[src/rtl/rom_fetch.sv]
// rom_fetch: burst fetcher that reads a combinational ROM at pc and hands words out over a valid/ready handshake.
// Define FETCH_PARITY_EN to register even parity alongside byte_out; otherwise parity is tied low.
module rom_fetch #(
  parameter int ADDR_W = 12,
  parameter int DATA_W = 8
) (
  input  logic              clk,
  input  logic              reset,
  input  logic              start,
  input  logic [3:0]        len,
  input  logic              load_en,
  input  logic [ADDR_W-1:0] load_addr,
  output logic [ADDR_W-1:0] rom_addr,
  input  logic [DATA_W-1:0] rom_data,
  output logic              fetch_valid,
  input  logic              fetch_ready,
  output logic [DATA_W-1:0] byte_out,
  output logic [DATA_W/2-1:0] instr,
  output logic [DATA_W/2-1:0] oprnd,
  output logic [ADDR_W-1:0] pc,
  output logic              busy,
  output logic              done,
  output logic              parity
);
  localparam logic [1:0] IDLE = 2'd0, FETCH = 2'd1, HOLD = 2'd2;
  logic [1:0] state;
  logic [3:0] remaining;
  assign rom_addr = pc;
  assign busy = state != IDLE;
  assign instr = byte_out[DATA_W-1:DATA_W/2];
  assign oprnd = byte_out[DATA_W/2-1:0];
  always_ff @(posedge clk or negedge reset) begin
    if (!reset) begin
      state <= IDLE;
      pc <= '0;
      remaining <= '0;
      byte_out <= '0;
      fetch_valid <= 1'b0;
      done <= 1'b0;
    end else begin
      done <= 1'b0;
      if (state == IDLE) begin
        if (load_en) pc <= load_addr;
        if (start) begin
          remaining <= len;
          state <= FETCH;
        end
      end else if (state == FETCH) begin
        byte_out <= rom_data;
        fetch_valid <= 1'b1;
        state <= HOLD;
      end else if (fetch_ready) begin
        fetch_valid <= 1'b0;
        pc <= pc + 1'b1;
        remaining <= (remaining != 4'd0) ? remaining - 1'b1 : remaining;
        state <= (remaining != 4'd0) ? FETCH : IDLE;
        done <= remaining == 4'd0;
      end
    end
  end
`ifdef FETCH_PARITY_EN
  always_ff @(posedge clk or negedge reset) begin
    if (!reset) parity <= 1'b0;
    else if (state == FETCH) parity <= ^rom_data;
  end
`else
  assign parity = 1'b0;
`endif
endmodule

[config.mk]
export PLATFORM = asap7
export DESIGN_NAME = rom_fetch
export DESIGN_NICKNAME = d
export VERILOG_FILES = /design/src/rtl/rom_fetch.sv
export SDC_FILE = /design/constraint.sdc
export NUM_CORES = 1
export LEC_CHECK = 0
export ABC_AREA = 0
export BUFFER_PORTS_ARGS = -buffer_cell BUFx2_ASAP7_75t_R
export CORE_ASPECT_RATIO = 0.8
export CORE_UTILIZATION = 51
export CORNER = TC
export CTS_BUF_LIST = BUFx16f_ASAP7_75t_R
export DETAILED_ROUTE_END_ITERATION = 8
export PLACE_DENSITY = 0.82
export REMOVE_ABC_BUFFERS = 1
export SLEW_MARGIN = 5
export SYNTH_ARGS = -nofsm -noshare
export SYNTH_HDL_FRONTEND = slang
export SYNTH_SLANG_ARGS = --single-unit
[constraint.sdc]
# times in ps, capacitances in fF
create_clock -name clk -period 300 [get_ports clk]
set_input_delay 15 -clock clk [delete_from_list [all_inputs] [get_ports clk]]
set_output_delay 15 -clock clk [all_outputs]
set_load 1 [all_outputs]
## Word-level counts from Yosys, hierarchy flattened

Cells that the tools add are included.

| cells by class | value |
|---|---|
| add/sub/neg operators | 2 |
| multipliers | 0 |
| div/mod/pow operators | 0 |
| $lt $le $gt $ge | 0 |
| equality and inequality tests | 4 |
| shifts and indexed selects | 0 |
| multiplexer cells | 19 |
| bitwise logic cells | 1 |
| reductions and logical operators | 13 |

Operators by type and width:

| cell | number |
|---|---|
| 12-bit two-way mux | 4 |
| 4-bit two-way mux | 5 |
| 12-bit by 1-bit adder with 12-bit output, second input constant | 1 |
| 2-bit two-way mux | 4 |
| 2-bit nonzero test | 4 |
| 1-bit two-way mux | 6 |
| 2-bit != test, second input constant | 3 |
| 2-bit AND reduction | 3 |
| 4-bit logical NOT | 1 |
| 4-bit AND reduction | 1 |
| 4-bit nonzero test | 1 |
| 4-bit by 1-bit subtractor with 4-bit output, second input constant | 1 |
| 3-bit AND reduction | 1 |
| 3-bit nonzero test | 1 |
| 2-bit by 1-bit equality test with 1-bit output, second input constant | 1 |
| 2-bit logical NOT | 1 |
| 1-bit inverter | 1 |

| word-level totals | value |
|---|---|
| flip-flop bits (word level) | 28 |
| latch bits | 0 |
| memory bits (writable) | 0 |
| memory bits (read-only) | 0 |
| input bits | 29 |
| output and inout port bits | 44 |
| word-level logic and storage cells | 45 |
| memories kept | 0 |

## Depth between registers and ports, before layout

Gate-level depths: netlist of the first run.

| depth | value |
|---|---|
| depth after elaboration | 5 |
| mapped depth | 7 |
| depth with buffers taken out | 5 |

## Worst setup path before layout of the first run

No wires, ideal clock.

| timing | value |
|---|---|
| path kind | register to register |
| start point | register pc[0] |
| end point | register pc[8] |
| setup time | 27.1 ps |
| arrival | 221.0 ps |
| required time | 272.9 ps |
| setup slack | 51.9 ps |
| stages on the path, launching flop included | 6 |
| path buffers | 1 |
| clock period less this slack | 248.1 ps |
| cells stage by stage | DFFASRHQNx1 > OR5x1 > BUFx6f > OR3x2 > AO21x1 > AOI22x1 |

| between the ends | value |
|---|---|
| word-level cells in the longest chain between the ends | 4 |

Ends and longest elaborated chain:

| what | RTL line | source |
|---|---|---|
| from (decl) | 20 | `output logic [ADDR_W-1:0] pc,` |
| from (signal assigned) | 43 | `if (load_en) pc <= load_addr;` |
| from (signal assigned) | 54 | `pc <= pc + 1'b1;` |
| 12-bit by 1-bit adder with 12-bit output | 54 |  |
| 12-bit two-way mux | 52 | `end else if (fetch_ready) begin` |
| 12-bit two-way mux | 48 | `end else if (state == FETCH) begin` |
| 12-bit two-way mux | 42 | `if (state == IDLE) begin` |

Every way passes these cells. The select of a mux whose other input is x is not followed.
A chain may end at the register's enable or synchronous reset.

## Worst setup path in the final report of the first run

| timing | value |
|---|---|
| start point | register pc[1] |
| end point | register pc[8] |

Same word-level chain as after synthesis.

==> results by group, run 1 <==
Yosys
  • Combinational family with the most area after synthesis: compound AO/OA/AOI/OAI gates
  • Gate count of the mapped netlist: 199
  • Compound-Gate Fraction of Synth Area: 27.3%
  • Post-synthesis share of cell area spent on xor and xnor gates: 0%
  • Post-synthesis adder-cell area fraction: 0%
  • Syn_area_per_cell: 0.127 um^2
  • Warnings, synthesis: 1
  • Post-Syn Area: 25.3 um^2
  • Post-synthesis register bit count: 28
  • Basic-gate share of the synthesized area counting and, or, nand and nor cells: 15.3%
  • Sequential-to-total area share from yosys stat: 42.0%
  • Number of distinct library cells after synthesis: 31

Critical path
  • Cells along the critical path: OR5x1 > OR3x2 > AO21x1 > AOI22x1
  • Sort of element at the start of the critical path: flip-flop
  • Setup CP Type: reg2reg
  • Delay of the slowest cell on the worst path: 76 ps
  • Type of element capturing the critical path: flip-flop
  • Cell with the largest stage delay on the worst path: OR5x1_ASAP7_75t_R
  • Maximum fanout along the worst path: 9
  • Data arrival, critical path: 283 ps
  • Req. time, crit path: 317 ps

Drt
  • Drt via density: 6.38
  • Total iterations of the first detailed-routing run: 3
  • Detail Route M4 WL: 61 um
  • Wire length after detailed routing: 535 um
  • Routed wirelength normalized by instance count: 1.63 um
  • Routed vias: 2100
  • Length of routed wiring on M2: 187 um
  • Initial drt markers: 54
  • DRC Markers: 0
  • Routed wl M3: 241 um
  • Number of nets still failing antenna checks after routing: 0

Floorplan
  • Die footprint: 81.9 um^2
  • Number of ports placed on the die boundary: 73
  • Die X: 9.87 um
  • Die Span Y: 8.30 um
  • Area of the core: 48.6 um^2
  • Std cell rows: 23
  • Starting utilization of the core area: 52.0%

Power
  • Standby leakage power: 22.0 nW
  • Net switching power: 0.300 mW
  • Total Power Consumption: 0.770 mW
  • PD cells: 23600 mW/mm^2
  • Sequential share of power: 29.8%
  • Switching part of the total: 39.0%
  • Proportion of power drawn by combinational gates: 55.7%
  • IR Drop Worst-Case VDD: 9030 uV
  • Int Pwr: 0.470 mW
  • Clock network fraction of design power: 14.5%

STA
  • Max Clk Rate: 3760 MHz
  • Rel. slew slack: 62.1%
  • Min Clock Period, post-route: 266 ps
  • Count of final hold-check violations: 0
  • RSZ-0062 raised after global routing: no
  • Setup TNS after final layout: 0 ps
  • Max-slew violation total from the final report: 0
  • Worst-margin pin slew: 121 ps
  • Worst clock skew: 1.78 ps
  • Smallest setup slack after layout: 34.0 ps
  • Number of endpoints failing setup at the final stage: 0
  • Crit share post-route: 88.7%

Global route
  • GR Overflow Total: 0
  • Total GRT Usage: 8.05%
  • Number of global-route vias before repair: 1923
  • Wire length of the first global-routing pass: 853 um
  • Largest net degree at the start of global routing: 29

Clock tree
  • Clock tree buffer depth: 2
  • Clock latency on the worst-skew pair: 37 ps
  • CTS Buf Count: 3
  • TritonCTS clock tree: done
  • Clk Tree Root Cell: BUFx16f_ASAP7_75t_R
  • Hold-fix buffer count after cts: 8
  • Post-CTS setup-driven buffer insertion count: 0
  • H-tree level count: 1
  • Cts repair resizes: 0
  • Clock transition at path regs: 12 ps
  • Clock Sinks: 28

Final layout
  • Final instance area: 32.6 um^2
  • Filler instances: 285
  • Post-layout net count: 313
  • Synthesis-to-layout area growth: 29.2%
  • Most common cell after layout, fill and taps aside: BUFx2_ASAP7_75t_R
  • Leading cell types in the layout, fill and taps excluded: 79 x BUFx2_ASAP7_75t_R, 33 x INVx1_ASAP7_75t_R, 28 x DFFASRHQNx1_ASAP7_75t_R, 28 x TIEHIx1_ASAP7_75t_R, 27 x AO21x1_ASAP7_75t_R
  • Share of layout cells above drive strength 1: 39.6%
  • Number of antenna repair diodes: 0
  • Final instance count without filler cells: 329

Min path
  • Class of the worst hold path: in2reg

Placement
  • DPL Wire Length: 402 um
  • Routability congestion estimate: 0.526
  • Number of instances in the placed design: 317
  • Number of I/O port buffers: 71
  • Place WS: 33.9 ps
  • Cell area reported after detailed placement: 31.0 um^2

Flow run
  • Maximum Capacitance Violations: 0

Run status
  • Status: finished clean
synth_stat cells (all sizes together):
| cell type | count | area, um^2 |
|---|---|---|
| AND3 | 6 | 0.525 |
| OA31 | 1 | 0.219 |
| AO21 | 27 | 2.36 |
| TIELO | 1 | 0.0437 |
| OA22 | 1 | 0.146 |
| TIEHI | 1 | 0.0437 |
| DFFASRHQN | 28 | 10.6 |
| AO22 | 8 | 1.06 |
| NAND2 | 2 | 0.175 |
| OR5 | 3 | 0.350 |
| NOR2 | 14 | 1.22 |
| BUF | 30 | 2.29 |
| INV | 34 | 1.50 |
| OAI21 | 3 | 0.350 |
| OA21 | 13 | 1.33 |
| OAI22 | 2 | 0.292 |
| AND4 | 1 | 0.102 |
| NAND3 | 1 | 0.160 |
| AOI22 | 3 | 0.437 |
| OR3 | 6 | 0.539 |
| AO32 | 6 | 0.700 |
| AND2 | 3 | 0.321 |
| OR2 | 3 | 0.262 |
| OR4 | 2 | 0.219 |
power by group through the flow:
stage	sequential [mW]	combinational [mW]	clock, mW
floorplan	0.236	0.280	0
global placement	0.230	0.420	0
detailed placement	0.231	0.425	0
CTS	0.229	0.429	0.112
global route	0.233	0.450	0.115
finish	0.230	0.429	0.111
state kept, by name (all words and copies together), names as in the netlist:
signal	flops
byte_out	8
done	1
fetch_valid	1
pc	12
remaining	4
state	2
layout make-up:
cell class | instances | area, um^2 | share of cell area (%)
tap | 46 | 1.34 | 4.11
clock inverter | 1 | 0.0729 | 0.223
clock buffer | 3 | 0.962 | 2.95
multi-input combinational | 105 | 10.8 | 33.0
timing repair buffer | 83 | 6.11 | 18.7
inverter | 34 | 1.50 | 4.60
tie | 29 | 1.27 | 3.89
sequential | 28 | 10.6 | 32.5
through the flow:
stage,hold slack [ps],utilization (%)
2_1_floorplan,-6.16,-
3_3_place_gp,38.6,63.8
3_5_place_dp,39.6,63.8
4_1_cts,0.873,67.1
5_1_grt,0.551,67.1
6_report,1.27,67.1
layer usage:
| metal | GRT usage [%] | part of all wire, % | vias to the layer above |
|---|---|---|---|
| M6 | 0 | 0 | 0 |
| M5 | 4.56 | 8.6 | 0 |
| M2 | 17.1 | 35 | 1091 |
| M3 | 15.8 | 45 | 179 |
| M4 | 2.27 | 11 | 42 |
| M1 | - | - | 788 |
| M7 | 0 | 0 | - |
path summary, 6_finish.rpt:
check / startpoint / end / slack, ps / depth (start not counted)
max in group asynchronous: reset / pc[11] / 262 / 2
worst min-delay path: rom_data[2] / byte_out[2] / 1 / 2
worst min register to register: remaining[3] / remaining[3] / 71 / 2
worst max-delay path: pc[1] / pc[8] / 34 / 4
worst max register to register: pc[1] / pc[8] / 34 / 4
min in group asynchronous: reset / byte_out[6] / 10 / 2
critical path, delay by kind of cell, from the launching register on:
kind	cells	cell delay (ps)
flops	1	72
simple gates	2	128
compound gates	2	42
logic make-up (layout without fill, tap and decap cells):
group                  after synthesis  in the layout
DFF                                 28             28
AOI/OAI and AO/OA                   64             64
buffers and inverters               64            121
other                                2             29
and+or+nand+nor                     41             41
Note: power is estimated with default switching activity, not from simulation.
==> run 2: changes to the inputs <==
--- a/config.mk
+++ b/config.mk
@@ -8,6 +8,7 @@
 export ABC_AREA = 0
 export BUFFER_PORTS_ARGS = -buffer_cell BUFx2_ASAP7_75t_R
 export CORE_ASPECT_RATIO = 0.8
+export CORE_MARGIN = 2
 export CORE_UTILIZATION = 51
 export CORNER = TC
 export CTS_BUF_LIST = BUFx16f_ASAP7_75t_R
==> run 2 against run 1 <==
Critical path depth rose by 2; register-to-register slack lost 4 ps; total power up 0.16%; combinational power is essentially flat; sequential cell count stayed put; core utilization increased by 3.5 points; cell count fell by 0.30%; worst hold slack lost 0.98 ps; via count increased by 0.19%; critical path type unchanged; largest power group unchanged.
==> results by group, run 2 (synthesized netlist as in run 1, its figures left out) <==
Floorplan
  • Die X: 11.9 um (was 9.87 um)
  • Die Span Y: 10.3 um (was 8.30 um)
  • Number of ports placed on the die boundary: 73 (unchanged)
  • Std cell rows: 22 (was 23)
  • Starting utilization of the core area: 54.7% (was 52.0%)
  • Area of the core: 46.2 um^2 (was 48.6 um^2)
  • Die footprint: 122 um^2 (was 81.9 um^2)

Placement
  • DPL Wire Length: 482 um (was 402 um)
  • Routability congestion estimate: 0.573 (was 0.526)
  • Number of I/O port buffers: 71 (unchanged)
  • Place WS: 34.5 ps (was 33.9 ps)

Critical path
  • Cells along the critical path: AND2x4 > INVx2 > BUFx3 > NOR2x1 > OAI21x1 > OA21x2 (was OR5x1 > OR3x2 > AO21x1 > AOI22x1)
  • Req. time, crit path: 320 ps (was 317 ps)
  • Delay of the slowest cell on the worst path: 75 ps (was 76 ps)
  • Startpoint of the worst register-to-register path: state[1] (was pc[1])
  • Maximum fanout along the worst path: 20 (was 9)
  • Worst reg2reg path endpoint: remaining[0] (was pc[8])
  • Sort of element at the start of the critical path: flip-flop (unchanged)
  • CP endpoint: remaining[0] (was pc[8])
  • Setup CP Type: reg2reg (unchanged)
  • Cell with the largest stage delay on the worst path: DFFASRHQNx1_ASAP7_75t_R (was OR5x1_ASAP7_75t_R)
  • Data arrival, critical path: 290 ps (was 283 ps)
  • R2R depth: 6 (was 4)
  • Critical path depth: 6 (was 4)
  • WP buf/inv: 2 (was 0)
  • Start point of the critical path: state[1] (was pc[1])
  • Type of element capturing the critical path: flip-flop (unchanged)
  • Minimum setup slack among reg-to-reg paths: 30 ps (was 34 ps)
  • Worst path top cell family by delay: buffers and inverters (was simple AND/OR/NAND/NOR gates)

STA
  • Min Clock Period, post-route: 270 ps (was 266 ps)
  • Rel. slew slack: 58.3% (was 62.1%)
  • Max Clk Rate: 3710 MHz (was 3760 MHz)
  • Worst-margin pin slew: 133 ps (was 121 ps)
  • Smallest setup slack after layout: 30.3 ps (was 34.0 ps)
  • Worst hold slack: 0.294 ps (was 1.27 ps)
  • Setup TNS after final layout: 0 ps (unchanged)
  • Worst clock skew: 1.35 ps (was 1.78 ps)
  • Crit share post-route: 89.9% (was 88.7%)
  • Count of final hold-check violations: 0 (unchanged)
  • RSZ-0062 raised after global routing: no (unchanged)
  • Number of endpoints failing setup at the final stage: 0 (unchanged)
  • Max-slew violation total from the final report: 0 (unchanged)

Run status
  • Status: finished clean (unchanged)

Clock tree
  • Clock Sinks: 28 (unchanged)
  • Clock latency on the worst-skew pair: 37 ps (about the same)
  • H-tree level count: 1 (unchanged)
  • Clock tree buffer depth: 2 (unchanged)
  • Clk Tree Root Cell: BUFx16f_ASAP7_75t_R (unchanged)
  • CTS Buf Count: 3 (unchanged)
  • Cts repair resizes: 0 (unchanged)
  • TritonCTS clock tree: done (unchanged)
  • Clock transition at path regs: 12 ps (about the same)
  • Post-CTS setup-driven buffer insertion count: 0 (unchanged)

Global route
  • Largest net degree at the start of global routing: 29 (unchanged)
  • GR Overflow Total: 0 (unchanged)
  • Number of global-route vias before repair: 1895 (was 1923)
  • Total GRT Usage: 6.06% (was 8.05%)
  • Wire length of the first global-routing pass: 969 um (was 853 um)

Power
  • PD cells: 23600 mW/mm^2 (about the same)
  • IR Drop Worst-Case VDD: 8510 uV (was 9030 uV)
  • Standby leakage power: 22.1 nW (was 22.0 nW)

Drt
  • Total iterations of the first detailed-routing run: 2 (was 3)
  • Drt via density: 6.41 (was 6.38)
  • Routed vias: 2104 (was 2100)
  • Routed wirelength normalized by instance count: 1.88 um (was 1.63 um)
  • Initial drt markers: 106 (was 54)
  • Wire length after detailed routing: 617 um (was 535 um)
  • Number of nets still failing antenna checks after routing: 0 (unchanged)
  • DRC Markers: 0 (unchanged)

Final layout
  • Biggest register: pc (unchanged)
  • Registers with the highest flip-flop counts: pc: 12 flops, byte_out: 8 flops, remaining: 4 flops (unchanged)
  • Post-layout net count: 314 (was 313)
  • Leading cell types in the layout, fill and taps excluded: 80 x BUFx2_ASAP7_75t_R, 33 x INVx1_ASAP7_75t_R, 28 x DFFASRHQNx1_ASAP7_75t_R, 28 x TIEHIx1_ASAP7_75t_R, 27 x AO21x1_ASAP7_75t_R (was 79 x BUFx2_ASAP7_75t_R, 33 x INVx1_ASAP7_75t_R, 28 x DFFASRHQNx1_ASAP7_75t_R, 28 x TIEHIx1_ASAP7_75t_R, 27 x AO21x1_ASAP7_75t_R)
  • Combined area of the multi-input logic cells: 10.8 um^2 (unchanged)
  • Synthesis-to-layout area growth: 29.2% (unchanged)
  • Share of layout cells above drive strength 1: 39.8% (was 39.6%)
  • Filler instances: 271 (was 285)
  • Number of antenna repair diodes: 0 (unchanged)
  • Sequential cell area: 10.6 um^2 (unchanged)
  • Most common cell after layout, fill and taps aside: BUFx2_ASAP7_75t_R (unchanged)
  • Flip-flop count of the largest register, all copies and words added: 12 (unchanged)

Flow run
  • Maximum Capacitance Violations: 0 (unchanged)

Min path
  • Class of the worst hold path: in2reg (unchanged)
  • Hold Crit Depth: 2 (unchanged)
run 2: changes by cell type in the layout (fill, tap and decap cells not counted):
cell	previous run	this run
BUFx2_ASAP7_75t_R	79	80
INVx2_ASAP7_75t_R	1	2
INVx3_ASAP7_75t_R	1	0
run 2: power by group:
group | internal (mW) | switching, mW
Clock | 0.0703 | 0.0389
Sequential | 0.184 | 0.0485
Combinational | 0.215 | 0.214
run 2: metrics by stage:
stage,util (%),cells,area [um^2],total power [mW]
after floorplan,-,196,24.2,0.516
after global routing,70.7,328,32.6,0.804
after detailed placement,67.0,315,31.0,0.663
after global placement,67.0,315,31.0,0.658
final,70.7,328,32.6,0.771
after CTS,70.5,327,32.6,0.775
run 2: worst min-delay path by stage:
stage / endpoint / slack (ps) / startpoint
after global routing: byte_out[3] / 0.5 / rom_data[3]
after detailed placement: byte_out[4] / 40 / rom_data[4]
final: byte_out[3] / 0.3 / rom_data[3]
after CTS: byte_out[3] / 0.3 / rom_data[3]
after global placement: byte_out[7] / 40 / rom_data[7]
after floorplan: byte_out[0] / -6 / reset
run 2: layout make-up:
| cell class | instances | area share [%] |
|---|---|---|
| Multi-Input combinational cell | 105 | 33.0 |
| Sequential cell | 28 | 32.5 |
| Timing Repair Buffer | 84 | 18.9 |
| Inverter | 34 | 4.60 |
| Tap cell | 44 | 3.93 |
| Tie cell | 29 | 3.89 |
| Clock buffer | 3 | 2.95 |
| Clock inverter | 1 | 0.179 |
run 2: repair_timing:
action	4_1_cts	5_1_grt
endpoints found under the hold margin	16	1
hold buffers	8	1
setup endpoints to repair	0	0
run 2: metal layers:
metal,track usage [%],routed length (um),up-vias
M1,-,-,790
M2,13.3,220,1100
M3,11.4,283,161
M4,1.56,59,53
M5,3.40,54,0
M6,0,0,0
M7,0,0,-
==> run 3: changes to the inputs <==
--- a/config.mk
+++ b/config.mk
@@ -13,6 +13,7 @@
 export CORNER = TC
 export CTS_BUF_LIST = BUFx16f_ASAP7_75t_R
 export DETAILED_ROUTE_END_ITERATION = 8
+export GPL_TIMING_DRIVEN = 0
 export PLACE_DENSITY = 0.82
 export REMOVE_ABC_BUFFERS = 1
 export SLEW_MARGIN = 5
==> run 3 against run 2 <==
Core utilization is 0.095 points higher; die area is the same; worst hold slack improved by 3.9 ps; wire length fell by 0.65%; critical path depth decreased by 1; sequential power grew 3%; total power grew 0.17%; clock skew grew 0.49 ps; largest cell class unchanged; highest routed layer unchanged.
==> results by group, run 3 (synthesized netlist as in run 1, its figures left out) <==
STA
  • RSZ-0062 raised after global routing: no (unchanged)
  • Rel. slew slack: 61.1% (was 58.3%)
  • Worst-margin pin slew: 124 ps (was 133 ps)
  • Worst clock skew: 1.84 ps (was 1.35 ps)
  • Min Clock Period, post-route: 293 ps (was 270 ps)
  • Max Clk Rate: 3410 MHz (was 3710 MHz)
  • Setup TNS after final layout: 0 ps (unchanged)
  • Worst hold slack: 4.21 ps (was 0.294 ps)
  • Count of final hold-check violations: 0 (unchanged)
  • Crit share post-route: 97.7% (was 89.9%)
  • Max-slew violation total from the final report: 0 (unchanged)
  • Number of endpoints failing setup at the final stage: 0 (unchanged)

Final layout
  • Biggest register: pc (unchanged)
  • Share of layout cells above drive strength 1: 39.8% (unchanged)
  • Leading cell types in the layout, fill and taps excluded: 81 x BUFx2_ASAP7_75t_R, 33 x INVx1_ASAP7_75t_R, 28 x DFFASRHQNx1_ASAP7_75t_R, 28 x TIEHIx1_ASAP7_75t_R, 27 x AO21x1_ASAP7_75t_R (was 80 x BUFx2_ASAP7_75t_R, 33 x INVx1_ASAP7_75t_R, 28 x DFFASRHQNx1_ASAP7_75t_R, 28 x TIEHIx1_ASAP7_75t_R, 27 x AO21x1_ASAP7_75t_R)
  • Flip-flop count of the largest register, all copies and words added: 12 (unchanged)
  • Synthesis-to-layout area growth: 29.4% (was 29.2%)
  • Registers with the highest flip-flop counts: pc: 12 flops, byte_out: 8 flops, remaining: 4 flops (unchanged)
  • Post-layout net count: 314 (unchanged)
  • Most common cell after layout, fill and taps aside: BUFx2_ASAP7_75t_R (unchanged)
  • Number of antenna repair diodes: 0 (unchanged)

Flow run
  • Maximum Capacitance Violations: 0 (unchanged)

Power
  • PD cells: 23600 mW/mm^2 (about the same)
  • Standby leakage power: 22.1 nW (about the same)
  • IR Drop Worst-Case VDD: 9110 uV (was 8510 uV)

Global route
  • Total GRT Usage: 6.10% (was 6.06%)
  • GR Overflow Total: 0 (unchanged)
  • Largest net degree at the start of global routing: 29 (unchanged)
  • Number of global-route vias before repair: 1939 (was 1895)
  • Wire length of the first global-routing pass: 974 um (was 969 um)

Critical path
  • Start point of the critical path: state[0] (was state[1])
  • Req. time, crit path: 319 ps (was 320 ps)
  • Sort of element at the start of the critical path: flip-flop (unchanged)
  • Startpoint of the worst register-to-register path: state[0] (was state[1])
  • Setup CP Type: reg2reg (unchanged)
  • Data arrival, critical path: 313 ps (was 290 ps)
  • Type of element capturing the critical path: flip-flop (unchanged)
  • Maximum fanout along the worst path: 25 (was 20)

Drt
  • Number of nets still failing antenna checks after routing: 0 (unchanged)
  • Drt via density: 6.38 (was 6.41)
  • Routed wirelength normalized by instance count: 1.87 um (was 1.88 um)
  • DRC Markers: 0 (unchanged)
  • Wire length after detailed routing: 613 um (was 617 um)
  • Routed vias: 2093 (was 2104)
  • Total iterations of the first detailed-routing run: 4 (was 2)
  • Initial drt markers: 59 (was 106)

Placement
  • DPL Wire Length: 479 um (was 482 um)
  • Routability congestion estimate: 0.560 (was 0.573)
  • Number of I/O port buffers: 71 (unchanged)

Floorplan
  • Die footprint: 122 um^2 (unchanged)
  • Std cell rows: 22 (unchanged)
  • Starting utilization of the core area: 54.7% (unchanged)
  • Die Span Y: 10.3 um (unchanged)
  • Number of ports placed on the die boundary: 73 (unchanged)
  • Area of the core: 46.2 um^2 (unchanged)
  • Die X: 11.9 um (unchanged)

Clock tree
  • TritonCTS clock tree: done (unchanged)
  • CTS Buf Count: 3 (unchanged)
  • Clk Tree Root Cell: BUFx16f_ASAP7_75t_R (unchanged)
  • Clock latency on the worst-skew pair: 37 ps (about the same)
  • Clock Sinks: 28 (unchanged)
  • Clock tree buffer depth: 2 (unchanged)
  • H-tree level count: 1 (unchanged)
  • Clock transition at path regs: 12 ps (about the same)

Min path
  • Hold path start: load_addr[8] (was rom_data[3])
  • Class of the worst hold path: in2reg (unchanged)

Run status
  • Status: finished clean (unchanged)
[run 3: changes by cell type in the layout (fill, tap and decap cells not counted)]
cell	change
BUFx2_ASAP7_75t_R	+1
BUFx3_ASAP7_75t_R	-2
BUFx6f_ASAP7_75t_R	+1
[run 3: path summary, 6_finish.rpt]
| check | slack (ps) | endpoint | depth (start not counted) |
|---|---|---|---|
| setup reg to reg | 7 | pc[7] | 5 |
| hold / removal | 4 | pc[8] | 3 |
| setup / recovery | 7 | pc[7] | 5 |
| min in group asynchronous | 11 | pc[6] | 2 |
| hold reg to reg | 71 | remaining[3] | 2 |
| max in group asynchronous | 259 | pc[0] | 2 |
[run 3: report_power, final]
group	switching, mW	leakage (nW)	internal, mW	total, mW
sequential	0.0552	4.81	0.184	0.239
combinational	0.207	15.7	0.215	0.422
clock	0.0401	1.59	0.0704	0.110
total	0.302	22.1	0.470	0.772
[run 3: critical path: stages (launching register included)]
cell and delay [ps]:
DFFASRHQNx1_ASAP7_75t_R 89, AND2x4_ASAP7_75t_R 50, INVx2_ASAP7_75t_R 54, OR2x2_ASAP7_75t_R 37, OA21x2_ASAP7_75t_R 21, OA21x2_ASAP7_75t_R 20
[run 3: repair_timing]
action	in CTS	in global routing
setup endpoints to repair	1	0
hold endpoints to repair	16	1
hold buffers	9	1
resized for setup	0	0
setup buffers	3	0
[run 3: metal layers]
metal	routed length (um)	global-route usage, %
M2	192	12.3
M3	290	11.8
M4	71	2.16
M5	58	3.60
M6	0	0
M7	0	0
[run 3: final cells by class]
class / count / area, um^2
Clock buffer: 3 / 0.962
Clock inverter: 1 / 0.0583
Fill cell: 273 / 13.5
Inverter: 34 / 1.50
Multi-Input combinational cell: 105 / 10.8
Sequential cell: 28 / 10.6
Tap cell: 44 / 1.28
Tie cell: 29 / 1.27
Timing Repair Buffer: 84 / 6.23
[run 3: per-stage QoR]
step / std cells / setup WS (ps) / util [%] / cell area [um^2] / power, mW
3_3_place_gp: 311 / 0.238 / 66.3 / 30.6 / 0.646
4_1_cts: 327 / 9.48 / 70.6 / 32.6 / 0.776
5_1_grt: 328 / 2.80 / 70.8 / 32.7 / 0.804
2_1_floorplan: 196 / 27.6 / - / 24.2 / 0.516
3_5_place_dp: 311 / 0.844 / 66.3 / 30.6 / 0.653
6_report: 328 / 6.76 / 70.8 / 32.7 / 0.772
